--- config.mk ---
export PLATFORM = asap7
export DESIGN_NAME = cctl_spi_master_flat
export DESIGN_NICKNAME = d
export VERILOG_FILES = /design/src/rtl/cctl_spi_master_if.sv /design/src/rtl/cctl_spi_master.sv /design/src/flat_wrapper.sv
export SDC_FILE = /design/constraint.sdc
export NUM_CORES = 1
export LEC_CHECK = 0
export BUFFER_PORTS_ARGS = -buffer_cell BUFx2_ASAP7_75t_R
export CAP_MARGIN = 40
export CORE_MARGIN = 3
export CORE_UTILIZATION = 40
export CORNER = TC
export CTS_CLUSTER_SIZE = 8
export DETAILED_ROUTE_END_ITERATION = 7
export PLACE_DENSITY = 0.69
export SYNTH_ARGS = -nofsm -noshare
export SYNTH_HDL_FRONTEND = slang
export SYNTH_SLANG_ARGS = --single-unit
export TNS_END_PERCENT = 30
--- constraint.sdc ---
# times in ps, capacitances in fF
create_clock -name phi2 -period 260 [get_ports phi2]
set_input_delay 52 -clock phi2 [delete_from_list [all_inputs] [get_ports phi2]]
set_output_delay 52 -clock phi2 [all_outputs]
set_load 1 [all_outputs]
--- src/rtl/cctl_spi_master_if.sv ---
// CCTL cartridge-bus side of the SPI master: select, direction, address and data.
interface cctl_spi_master_if;
    logic       cctl_n;
    logic       r_w;
    logic [7:0] cart_a;
    logic [7:0] din;
    logic [7:0] dout;
    logic       dout_oe;

    modport master (output cctl_n, r_w, cart_a, din, input dout, dout_oe);
    modport slave  (input cctl_n, r_w, cart_a, din, output dout, dout_oe);
endinterface

--- src/rtl/cctl_spi_master.sv ---
// Byte-wide SPI master (mode 0) mapped into the CCTL window: DATA at offset 0, CTRL/STATUS at 1.
// Define CCTL_SPI_LSB_FIRST_EN to shift and assemble bytes LSB first (default MSB first).
module cctl_spi_master #(
    parameter logic [4:0] WINDOW = 5'b10111
) (
    input  logic               phi2,
    input  logic               rst,
    cctl_spi_master_if.slave   bus,
    output logic               sck,
    output logic               mosi,
    input  logic               miso,
    output logic               cs_n
);

`ifdef CCTL_SPI_LSB_FIRST_EN
    localparam bit LSB_FIRST = 1'b1;
`else
    localparam bit LSB_FIRST = 1'b0;
`endif

    typedef enum logic [1:0] {S_IDLE = 2'd0, S_LO = 2'd1, S_HI = 2'd2} state_t;

    state_t      state, state_nxt;
    logic        acc, wr_data, rd_data, wr_ctrl;
    logic [2:0]  off;
    logic [1:0]  hcnt, div_lat, div_reg;
    logic [2:0]  bit_cnt;
    logic [7:0]  tx_sr, rx_sr, rx;
    logic        busy, done, ovr;
    logic        half_end, start, last;

    assign off     = bus.cart_a[2:0];
    assign acc     = ~bus.cctl_n & (bus.cart_a[7:3] == WINDOW);
    assign wr_data = acc & ~bus.r_w & (off == 3'd0);
    assign rd_data = acc &  bus.r_w & (off == 3'd0);
    assign wr_ctrl = acc & ~bus.r_w & (off == 3'd1);

    assign half_end = (hcnt == div_lat);
    assign start    = wr_data & (state == S_IDLE);
    // Completion edge; a DATA write landing here still sees busy and counts as overrun.
    assign last     = (state == S_HI) & half_end & (bit_cnt == 3'd7);

    always_ff @(posedge phi2 or posedge rst) begin
        if (rst) state <= S_IDLE;
        else     state <= state_nxt;
    end

    always_comb begin
        state_nxt = state;
        case (state)
            S_IDLE:  if (wr_data)  state_nxt = S_LO;
            S_LO:    if (half_end) state_nxt = S_HI;
            S_HI:    if (half_end) state_nxt = (bit_cnt == 3'd7) ? S_IDLE : S_LO;
            default: state_nxt = S_IDLE;
        endcase
    end

    always_comb begin
        sck  = (state == S_HI);
        busy = (state != S_IDLE);
    end

    // Shift datapath: mosi is registered so it stays put through IDLE.
    always_ff @(posedge phi2 or posedge rst) begin
        if (rst) begin
            hcnt    <= 2'd0;
            div_lat <= 2'd0;
            bit_cnt <= 3'd0;
            tx_sr   <= 8'h00;
            rx_sr   <= 8'h00;
            mosi    <= 1'b0;
        end else if (start) begin
            hcnt    <= 2'd0;
            div_lat <= div_reg;
            bit_cnt <= 3'd0;
            tx_sr   <= bus.din;
            mosi    <= LSB_FIRST ? bus.din[0] : bus.din[7];
        end else if (state != S_IDLE) begin
            if (half_end) begin
                hcnt <= 2'd0;
                if (state == S_LO) begin
                    rx_sr <= LSB_FIRST ? {miso, rx_sr[7:1]} : {rx_sr[6:0], miso};
                end else if (bit_cnt != 3'd7) begin
                    bit_cnt <= bit_cnt + 3'd1;
                    tx_sr   <= LSB_FIRST ? (tx_sr >> 1) : (tx_sr << 1);
                    mosi    <= LSB_FIRST ? tx_sr[1] : tx_sr[6];
                end
            end else begin
                hcnt <= hcnt + 2'd1;
            end
        end
    end

    always_ff @(posedge phi2 or posedge rst) begin
        if (rst) begin
            rx      <= 8'h00;
            done    <= 1'b0;
            ovr     <= 1'b0;
            cs_n    <= 1'b1;
            div_reg <= 2'b00;
        end else begin
            if (last) rx <= rx_sr;
            if (last)                   done <= 1'b1;
            else if (start | rd_data)   done <= 1'b0;
            if (wr_ctrl) begin
                cs_n    <= ~bus.din[0];
                div_reg <= bus.din[2:1];
                ovr     <= 1'b0;
            end else if (wr_data & busy) begin
                ovr <= 1'b1;
            end
        end
    end

    always_comb begin
        bus.dout_oe = acc & bus.r_w & phi2;
        bus.dout    = 8'h00;
        case (off)
            3'd0:    bus.dout = rx;
            3'd1:    bus.dout = {~cs_n, 2'b00, div_reg, ovr, done, busy};
            default: bus.dout = 8'h00;
        endcase
    end

endmodule

--- src/flat_wrapper.sv ---
// flat-port wrapper written by rule: the top's interface ports become plain ports
module cctl_spi_master_flat 
#(
    parameter logic [4:0] WINDOW = 5'b10111
)
  (phi2, rst, sck, mosi, miso, cs_n, bus_cctl_n, bus_r_w, bus_cart_a, bus_din, bus_dout, bus_dout_oe);
  cctl_spi_master_if bus_i ();
  input  logic phi2;
  input  logic rst;
  output logic sck;
  output logic mosi;
  input  logic miso;
  output logic cs_n;
  input wire logic [$bits(bus_i.cctl_n)-1:0] bus_cctl_n;
  input wire logic [$bits(bus_i.r_w)-1:0] bus_r_w;
  input wire logic [$bits(bus_i.cart_a)-1:0] bus_cart_a;
  input wire logic [$bits(bus_i.din)-1:0] bus_din;
  output wire logic [$bits(bus_i.dout)-1:0] bus_dout;
  output wire logic [$bits(bus_i.dout_oe)-1:0] bus_dout_oe;
  assign bus_i.cctl_n = bus_cctl_n;
  assign bus_i.r_w = bus_r_w;
  assign bus_i.cart_a = bus_cart_a;
  assign bus_i.din = bus_din;
  assign bus_dout = bus_i.dout;
  assign bus_dout_oe = bus_i.dout_oe;
  cctl_spi_master #(.WINDOW(WINDOW)) u_core (.phi2(phi2), .rst(rst), .bus(bus_i), .sck(sck), .mosi(mosi), .miso(miso), .cs_n(cs_n));
endmodule
[Word level (Yosys, flattened, before mapping)]
Index checks and enable logic that the tools add are counted.
Storage, ports and cells
  bits in registers: 38
  output and inout port bits: 12
  logic and storage cells: 81
  bits of input ports: 21
Cells by class
  reductions and logical operators: 11
  add/subtract/negate cells: 2
  bitwise gates (word level): 17
  eq/ne operators: 11
  muxes and demuxes: 28
Operator list (count)
  $mux 7: 5
  $pmux 8 s2: 1
  $mux 3: 5
  $mux 2: 6
  $reduce_bool 2->1: 6
  $and 1x1->1: 11
  $mux 1: 10
  $ne 2x1->1 const B: 4
  $reduce_and 4->1: 2
  $pmux 2 s3: 1
  $eq 5x5->1 const B: 1
  $not 1->1: 5
  $add 3x1->3 const B: 1
  $eq 3x1->1 const B: 1
  $eq 3x3->1 const B: 1
  $logic_not 3->1: 1
  $ne 3x3->1 const B: 1
  $reduce_and 3->1: 1
  $add 2x1->2 const B: 1
  $eq 2x1->1 const B: 1
  $eq 2x2->1: 1
  $eq 2x2->1 const B: 1
  $logic_not 2->1: 1
  $or 1x1->1: 1

[Longest topological paths before layout]
Gate-level depths: netlist (run 1).
  depth in word-level cells: 8
  mapped depth: 6

==> results of run 1 <==
[critical path: stages, from the launching register on]
cell and delay [ps]:
DFFASRHQNx1 79, AND2x4 30, OAI22x1 12, BUFx3 22
[metrics by stage]
| step | setup TNS [ps] | hold WS (ps) |
|---|---|---|
| 2_1_floorplan | 0 | 57.47 |
| 3_3_place_gp | 0 | 59.75 |
| 3_5_place_dp | 0 | 60.01 |
| 4_1_cts | -10.05 | 2.032 |
| 5_1_grt | -27.07 | 1.514 |
| 6_report | -6.312 | 3.052 |
[synth_stat cells (all sizes together) (4+ instances only)]
cell | number | area (um^2)
OA21 | 7 | 0.7144
INV | 24 | 1.050
OAI21 | 4 | 0.4666
BUF | 9 | 0.8165
OAI22 | 6 | 0.8748
NAND2 | 5 | 0.4374
OR4 | 9 | 0.9185
AOI21 | 17 | 1.983
NOR2 | 13 | 1.137
AO21 | 4 | 0.3499
AND2 | 21 | 1.837
DFFASRHQN | 38 | 14.41
AND3 | 5 | 0.4374
AO221 | 7 | 1.021
OR3 | 5 | 0.4374
[worst max path at each step]
stage	endpoint	cells after the start
finish	bus_dout[0]	3
floorplan	u_core.rx[0]$_DFFE_PP0P_	5
global route	bus_dout[0]	3
detailed placement	u_core.tx_sr[4]$_DFFE_PP0P_	5
global placement	u_core.mosi$_DFFE_PP0P_	5
CTS	bus_dout[0]	3
[cell families (layout without fill, tap and decap cells)]
kind of cell    after synthesis  after routing
compound gates               49             49
other cells                   1             38
buf+inv                      33             93
simple gates                 64             64
xor+xnor                      4              4
flops                        38             38
[layout make-up]
type / instances / area, um^2 / area share [%]
flip-flops and latches: 38 / 14.41 / 38.73
multi-input cells: 117 / 12.76 / 34.30
tie cells: 38 / 1.662 / 4.469
inverters: 24 / 1.050 / 2.822
repair buffers: 57 / 4.461 / 12.00
well taps: 60 / 1.750 / 4.704
clock buffers: 12 / 1.108 / 2.979
[where the power goes]
| group | switching (W) | total, W | leakage (nW) | internal [W] |
|---|---|---|---|---|
| sequential | 0.0000154 | 0.000147 | 5.73 | 0.000132 |
| clock | 0.0000593 | 0.000123 | 1.37 | 0.0000638 |
| combinational | 0.0000499 | 0.000108 | 21.5 | 0.0000579 |
| total | 0.000125 | 0.000378 | 28.6 | 0.000253 |
[repair_timing]
action,in CTS,in global routing
pin swaps,2,1
hold buffers,2,5
setup buffers,7,0
gates resized for setup,3,1
hold endpoints to repair,2,5
endpoints found under the setup margin,2,3
[layer usage]
| layer | vias to the layer above | GRT usage [%] |
|---|---|---|
| M2 | 1136 | 7.782 |
| M6 | 0 | 0 |
| M1 | 801 | - |
| M7 | - | 0 |
| M5 | 0 | 1.253 |
| M4 | 24 | 2.616 |
| M3 | 114 | 6.442 |
==> impl_metrics.json, run 1 <==
{
  "status": "finished with violations",
  "violations": "negative setup slack",
  "die_w_um": 14.51,
  "cp-startpoint": "u_core.state[1]$_DFFE_PP0P_",
  "core_um2": 68.67,
  "gp_routability_congestion": 0.5236,
  "final_cell_mix": "BUFx2, DFFASRHQNx1, TIEHIx1, INVx1, BUFx3",
  "drt_wl_total_um": 602,
  "fin_nets": 306,
  "io_buffers": 32,
  "design_area_um2": 37.19,
  "synthAdderAreaFrac_pct": 0,
  "ys_seq_area_share_pct": 49.75,
  "top_layer": "M5",
  "p_total_w": 0.0003779,
  "place_ws_ps": 1.418,
  "ys_ff_latch": 38,
  "via_count": 2075,
  "worst_pin_slew_ps": 91.88,
  "drcViolationCount": 0,
  "power_density_nw_per_um2": 10160,
  "synth-compound-area-share_pct": 20.39,
  "peakVddDrop_mv": 2.710,
  "clk_latency_ps": 69,
  "final.fill_count": 393,
  "diodes": 0,
  "skew_ps": 4.252,
  "hold_viol": 0,
  "wl_m3_um": 270,
  "grt_max_degree": 23,
  "synth_area_per_cell_um2": 0.1532,
  "die_h_um": 14.51,
  "fmax_ghz": 3.782,
  "syn2layout_area_growth_pct": 28.45,
  "cts_tree": "built",
  "place_area_um2": 34.89,
  "drt_iter0_markers": 64,
  "synthSimpleGateAreaFrac_pct": 21.05,
  "synthXorXnorAreaFrac_pct": 2.216,
  "synth_comb_area_leader": "simple AND/OR/NAND/NOR gates",
  "path_class": "flop to primary output",
  "critPathLaunchType": "flop",
  "slew_headroom_pct": 71.29,
  "dr.pass1.iters": 3,
  "layout-drive-gt1-share_pct": 37.41,
  "timing.rr.end": "u_core.tx_sr[3]$_DFFE_PP0P_",
  "rsz0062_at_grt": "yes",
  "crit-reg2reg-launch": "u_core.div_lat[0]$_DFFE_PP0P_",
  "syn_inst": 189,
  "syn_area_um2": 28.96,
  "post-route-period-util_pct": 101.7,
  "avgViaCountPerCell": 5.997,
  "cp.required_ps": 208,
  "ys_warn_count": 1,
  "leakagePower_nw": 28.62,
  "hold_path_class": "primary input to asynchronous set/reset pin",
  "r2r_slack_ps": 9,
  "ant_nets": 0,
  "wl_per_cell_um": 1.740,
  "crit_fanout": 4,
  "period_needed_ps": 264.4,
  "synthArstFlopShare_pct": 100.0,
  "place_hpwl_um": 476.8,
  "grtUsageTotal_pct": 3.672,
  "grt_pass1_wl_um": 992,
  "stdcell_count": 346,
  "path_clk_slew_ps": 33,
  "setup-violations-final": 2,
  "slew_violations": 0,
  "reg2regPathDepth": 5,
  "critical_path_arrival_ps": 212,
  "overflow": 0,
  "setup_ws_ps": -4.431,
  "start_util_pct": 42.17,
  "end_kind": "primary output",
  "cap_violations": 0,
  "row_count": 30,
  "synthFlopType": "DFFASRHQNx1",
  "wl_m4_um": 87,
  "top_regs": "u_core.rx (8), u_core.rx_sr (8), u_core.tx_sr (7)",
  "final_common_cell": "BUFx2",
  "ys_types": 27,
  "wirelength_m2_um": 223,
  "top_level_ports": 33,
  "grt_pass1_vias": 1978,
  "die_area_um2": 210.5,
  "dp_cells": 321,
  "post-route-util_pct": 54.16
}
Power figures use the tool's default switching activity.
==> run 2: changes to the inputs <==
--- a/config.mk
+++ b/config.mk
@@ -13,6 +13,7 @@
 export CTS_CLUSTER_SIZE = 8
 export DETAILED_ROUTE_END_ITERATION = 7
 export PLACE_DENSITY = 0.69
+export SKIP_CTS_REPAIR_TIMING = 1
 export SYNTH_ARGS = -nofsm -noshare
 export SYNTH_HDL_FRONTEND = slang
 export SYNTH_SLANG_ARGS = --single-unit
==> impl_metrics.json, run 2 (same netlist as run 1, synthesis figures left out) <==
{
  "dr.pass1.iters": 4,
  "grt_pass1_vias": 1935,
  "reg2regPathDepth": 5,
  "critPathTopFamily": "flip-flops",
  "overflow": 0,
  "crit_path_max_incr_delay_ps": 83,
  "setup_ws_ps": -12.50,
  "r2r_slack_ps": 8,
  "path_clk_slew_ps": 34,
  "rsz0062_at_grt": "yes",
  "leakagePower_nw": 28.47,
  "diodes": 0,
  "gr-usage-m2_pct": 7.503,
  "layout-drive-gt1-share_pct": 36.62,
  "avgViaCountPerCell": 5.988,
  "row_count": 30,
  "critical_path_arrival_ps": 221,
  "cap_violations": 0,
  "fin_nets": 304,
  "period_needed_ps": 272.5,
  "violations": "negative setup slack",
  "critPathLaunchType": "flop",
  "core_um2": 68.67,
  "gp_routability_congestion": 0.5236,
  "crit_path_end": "bus_dout[0]",
  "top_level_ports": 33,
  "final_common_cell": "BUFx2",
  "grt_max_degree": 23,
  "crit_fanout": 5,
  "cp.required_ps": 208,
  "peakVddDrop_mv": 2.697,
  "crit-reg2reg-launch": "u_core.hcnt[0]$_DFFE_PP0P_",
  "cp.depth": 3,
  "hold-worst-slack_ps": 3.286,
  "power_density_nw_per_um2": 10150,
  "post-route-util_pct": 53.99,
  "slew_violations": 0,
  "cts_tree": "built",
  "drt_wl_total_um": 597,
  "place_ws_ps": 1.418,
  "cp-startpoint": "u_core.state[0]$_DFFE_PP0P_",
  "top_usage_layer": "M2",
  "crit_path_cell_trace": "AND2x4 > OAI22x1 > BUFx3",
  "seq_area_um2": 14.41,
  "top_regs": "u_core.rx (8), u_core.rx_sr (8), u_core.tx_sr (7)",
  "final.fill_count": 392,
  "slew_headroom_pct": 71.07,
  "dp_cells": 321,
  "syn2layout_area_growth_pct": 28.05,
  "multi_input_area_um2": 12.76,
  "post-route-period-util_pct": 104.8,
  "die_h_um": 14.51,
  "clk_latency_ps": 69,
  "grt_pass1_wl_um": 971,
  "timing.rr.end": "u_core.tx_sr[3]$_DFFE_PP0P_",
  "io_buffers": 32,
  "path_class": "flop to primary output",
  "drcViolationCount": 0,
  "status": "finished with violations",
  "use_m3_pct": 6.287,
  "grtUsageTotal_pct": 3.594,
  "path_buf_inv": 1,
  "worst_pin_slew_ps": 92.59,
  "fmax_ghz": 3.670,
  "via_count": 2060,
  "wl_per_cell_um": 1.735,
  "die_w_um": 14.51,
  "ant_nets": 0,
  "hold_path_class": "primary input to asynchronous set/reset pin",
  "stdcell_count": 344,
  "final_cell_mix": "BUFx2, DFFASRHQNx1, TIEHIx1, INVx1, AND2x2",
  "place_hpwl_um": 476.8,
  "m4_usage_pct": 2.691,
  "cp_slowest_cell": "DFFASRHQNx1",
  "skew_ps": 4.659,
  "hold_viol": 0,
  "start_util_pct": 42.17,
  "end_kind": "primary output",
  "drt_iter0_markers": 40,
  "die_area_um2": 210.5,
  "setup-violations-final": 2
}
[run 2: cell count changes in the layout (fill, tap and decap cells not counted), sizes merged]
cell	change
BUF	-2
[run 2: layer usage]
layer	part of all wire [%]	wire [um]	vias up
M1	-	-	797
M2	36	217	1133
M3	45	270	103
M4	14	85	27
M5	4.0	24	0
M6	0	0	0
M7	0	0	-
[run 2: worst reg2reg max path: stages, from the launching register on]
cell and delay, ps:
DFFASRHQNx1 79, XOR2x2 38, OR4x1 47, BUFx3 34
NOR2x1 14, AO221x1 22
[run 2: worst min-delay path by stage]
stage                                  from                     endpoint  slack [ps]  cells past startpoint
finish                                  rst  u_core.state[1]$_DFFE_PP0P_           3                      3
floorplan           u_core.done$_DFFE_PP0P_      u_core.done$_DFFE_PP0P_          57                      1
global placement    u_core.done$_DFFE_PP0P_      u_core.done$_DFFE_PP0P_          60                      1
detailed placement  u_core.done$_DFFE_PP0P_      u_core.done$_DFFE_PP0P_          60                      1
CTS                                    miso  u_core.rx_sr[0]$_DFFE_PP0P_          -2                      2
global route                     bus_din[1]  u_core.tx_sr[1]$_DFFE_PP0P_           2                      2
[run 2: area by class of cell]
cell class | instances | share of cell area, %
flip-flops and latches | 38 | 38.85
multi-input cells | 117 | 34.41
tie cells | 38 | 4.483
inverters | 24 | 2.831
repair buffers | 55 | 11.72
well taps | 60 | 4.719
clock buffers | 12 | 2.989
[run 2: through the flow]
| step | TNS, ps | total power (W) | area (um^2) |
|---|---|---|---|
| after floorplan | 0 | 0.0002255 | 30.57 |
| after global placement | 0 | 0.0002458 | 34.89 |
| after detailed placement | 0 | 0.0002470 | 34.89 |
| after CTS | -64.92 | 0.0003675 | 35.93 |
| after global routing | -42.16 | 0.0003901 | 37.08 |
| final | -23.80 | 0.0003762 | 37.08 |
[run 2: where the power goes]
| group | internal, W | switching [W] | leakage [nW] |
|---|---|---|---|
| logic | 0.0000570 | 0.0000485 | 21.4 |
| clock network | 0.0000638 | 0.0000592 | 1.37 |
| registers | 0.000132 | 0.0000161 | 5.73 |
| total | 0.000252 | 0.000124 | 28.5 |
==> run 3: changes to the inputs <==
--- a/config.mk
+++ b/config.mk
@@ -12,7 +12,7 @@
 export CORNER = TC
 export CTS_CLUSTER_SIZE = 8
 export DETAILED_ROUTE_END_ITERATION = 7
-export PLACE_DENSITY = 0.69
+export PLACE_DENSITY_LB_ADDON = 0.2
 export SKIP_CTS_REPAIR_TIMING = 1
 export SYNTH_ARGS = -nofsm -noshare
 export SYNTH_HDL_FRONTEND = slang
==> constraint.sdc (replaced) <==
# times in ps, capacitances in fF
create_clock -name phi2 -period 250 [get_ports phi2]
set_input_delay 50 -clock phi2 [delete_from_list [all_inputs] [get_ports phi2]]
set_output_delay 50 -clock phi2 [all_outputs]
set_load 1 [all_outputs]
==> impl_metrics.json, run 3 (same netlist as run 1, synthesis figures left out) <==
{
  "syn2layout_area_growth_pct": 28.95,
  "p_switching_w": 0.0001293,
  "setup-violations-final": 2,
  "min_to": "u_core.tx_sr[1]$_DFFE_PP0P_",
  "clkPwrFrac_pct": 28.4,
  "die_w_um": 14.51,
  "dp_cells": 329,
  "cp_slowest_cell": "DFFASRHQNx1",
  "slew_violations": 0,
  "swShare_pct": 35.20,
  "r2r_slack_ps": 8,
  "wl_per_cell_um": 1.749,
  "gp_routability_congestion": 0.5310,
  "setup_ws_ps": -26.61,
  "leakagePower_nw": 28.91,
  "crit_fanout": 6,
  "power_density_nw_per_um2": 9838,
  "drt_wl_total_um": 612,
  "avgViaCountPerCell": 5.940,
  "p_int_w": 0.0002380,
  "hold-worst-slack_ps": 3.245,
  "peakVddDrop_mv": 2.492,
  "cts_tree": "built",
  "slew_headroom_pct": 71.15,
  "cp.required_ps": 200,
  "violations": "negative setup slack",
  "row_count": 30,
  "hold_viol": 0,
  "place_hpwl_um": 486.4,
  "fin_tns_setup_ps": -46.47,
  "place_ws_ps": 7.719,
  "seqPwrFrac_pct": 41.8,
  "diodes": 0,
  "grt_pass1_vias": 1974,
  "crit-reg2reg-launch": "u_core.bit_cnt[1]$_DFFE_PP0P_",
  "p_comb_share_pct": 29.8,
  "grt_max_degree": 26,
  "start_util_pct": 42.17,
  "top_regs": "u_core.rx (8), u_core.rx_sr (8), u_core.tx_sr (7)",
  "drcViolationCount": 0,
  "final_common_cell": "BUFx2",
  "overflow": 0,
  "layout-drive-gt1-share_pct": 38.28,
  "fmax_ghz": 3.615,
  "fin_nets": 310,
  "ant_nets": 0,
  "critical_path_arrival_ps": 227,
  "post-route-util_pct": 54.37,
  "hold_path_class": "primary input to flop",
  "path_class": "flop to primary output",
  "worst_pin_slew_ps": 92.31,
  "crit_path_cell_trace": "AND2x4 > OAI22x1 > BUFx3",
  "drt_iter0_markers": 52,
  "end_kind": "primary output",
  "dr.pass1.iters": 3,
  "crit_path_max_incr_delay_ps": 87,
  "timing.rr.end": "u_core.tx_sr[1]$_DFFE_PP0P_",
  "die_area_um2": 210.5,
  "cap_violations": 0,
  "grtUsageTotal_pct": 3.639,
  "grt_pass1_wl_um": 969,
  "post-route-period-util_pct": 110.6,
  "period_needed_ps": 276.6,
  "clk_latency_ps": 69,
  "critPathLaunchType": "flop",
  "hold_path_depth": 2,
  "die_h_um": 14.51,
  "reg2regPathDepth": 5,
  "via_count": 2079,
  "stdcell_count": 350,
  "rsz0062_at_grt": "yes",
  "core_um2": 68.67,
  "status": "finished with violations",
  "io_buffers": 32,
  "path_clk_slew_ps": 35,
  "top_level_ports": 33,
  "skew_ps": 4.982,
  "final_cell_mix": "BUFx2, DFFASRHQNx1, TIEHIx1, INVx1",
  "worst_hold_startpoint": "bus_din[1]"
}
[run 3: changes by cell type in the layout (fill, tap and decap cells not counted)]
| cell | delta |
|---|---|
| AND2x2 | +1 |
| AND2x4 | -1 |
| INVx1 | -1 |
| BUFx8 | -1 |
| BUFx10 | -1 |
| BUFx2 | +4 |
| BUFx6f | +1 |
| INVx2 | +1 |
| INVx3 | +1 |
| BUFx3 | +2 |
[run 3: worst max path at each step]
stage | from | end
after floorplan | u_core.hcnt[1]$_DFFE_PP0P_ | u_core.rx[0]$_DFFE_PP0P_
after global placement | u_core.div_lat[1]$_DFFE_PP0P_ | u_core.rx_sr[1]$_DFFE_PP0P_
after detailed placement | bus_cart_a[3] | u_core.tx_sr[1]$_DFFE_PP0P_
after CTS | u_core.state[0]$_DFFE_PP0P_ | bus_dout[0]
after global routing | u_core.state[0]$_DFFE_PP0P_ | bus_dout[0]
final | u_core.state[0]$_DFFE_PP0P_ | bus_dout[0]
[run 3: layer usage]
metal,global-route usage (%),routed length (um),up-vias
M5,1.632,27,0
M1,-,-,809
M6,0,0,0
M2,7.585,222,1151
M7,0,0,-
M4,2.541,83,21
M3,6.245,278,98
[run 3: power by group through the flow]
| stage | logic (W) | clock network [W] | registers [W] |
|---|---|---|---|
| global route | 0.000116 | 0.000111 | 0.000155 |
| CTS | 0.000104 | 0.000105 | 0.000153 |
| global placement | 0.000103 | 0.000000111 | 0.000158 |
| finish | 0.000109 | 0.000104 | 0.000154 |
| detailed placement | 0.000104 | 0.000000111 | 0.000158 |
| floorplan | 0.0000776 | 0.0000000576 | 0.000157 |
[run 3: area by class of cell]
cell class,instances,area [um^2]
Clock buffer,11,0.8019
Clock inverter,1,0.07290
Fill cell,390,31.33
Inverter,24,1.064
Multi-Input combinational cell,117,12.70
Sequential cell,38,14.41
Tap cell,60,1.750
Tie cell,38,1.662
Timing Repair Buffer,61,4.884
[run 3: worst max-delay path, delay by kind of cell, from the launching register on]
kind            cells  cell delay, ps
flops               1              87
simple gates        1              35
buf+inv             1              22
compound gates      1              12
[run 3: through the flow]
| stage | instance area, um^2 | power (W) |
|---|---|---|
| 2_1_floorplan | 30.57 | 0.0002345 |
| 3_3_place_gp | 35.71 | 0.0002611 |
| 3_5_place_dp | 35.71 | 0.0002620 |
| 4_1_cts | 36.51 | 0.0003632 |
| 5_1_grt | 37.34 | 0.0003824 |
| 6_report | 37.34 | 0.0003674 |
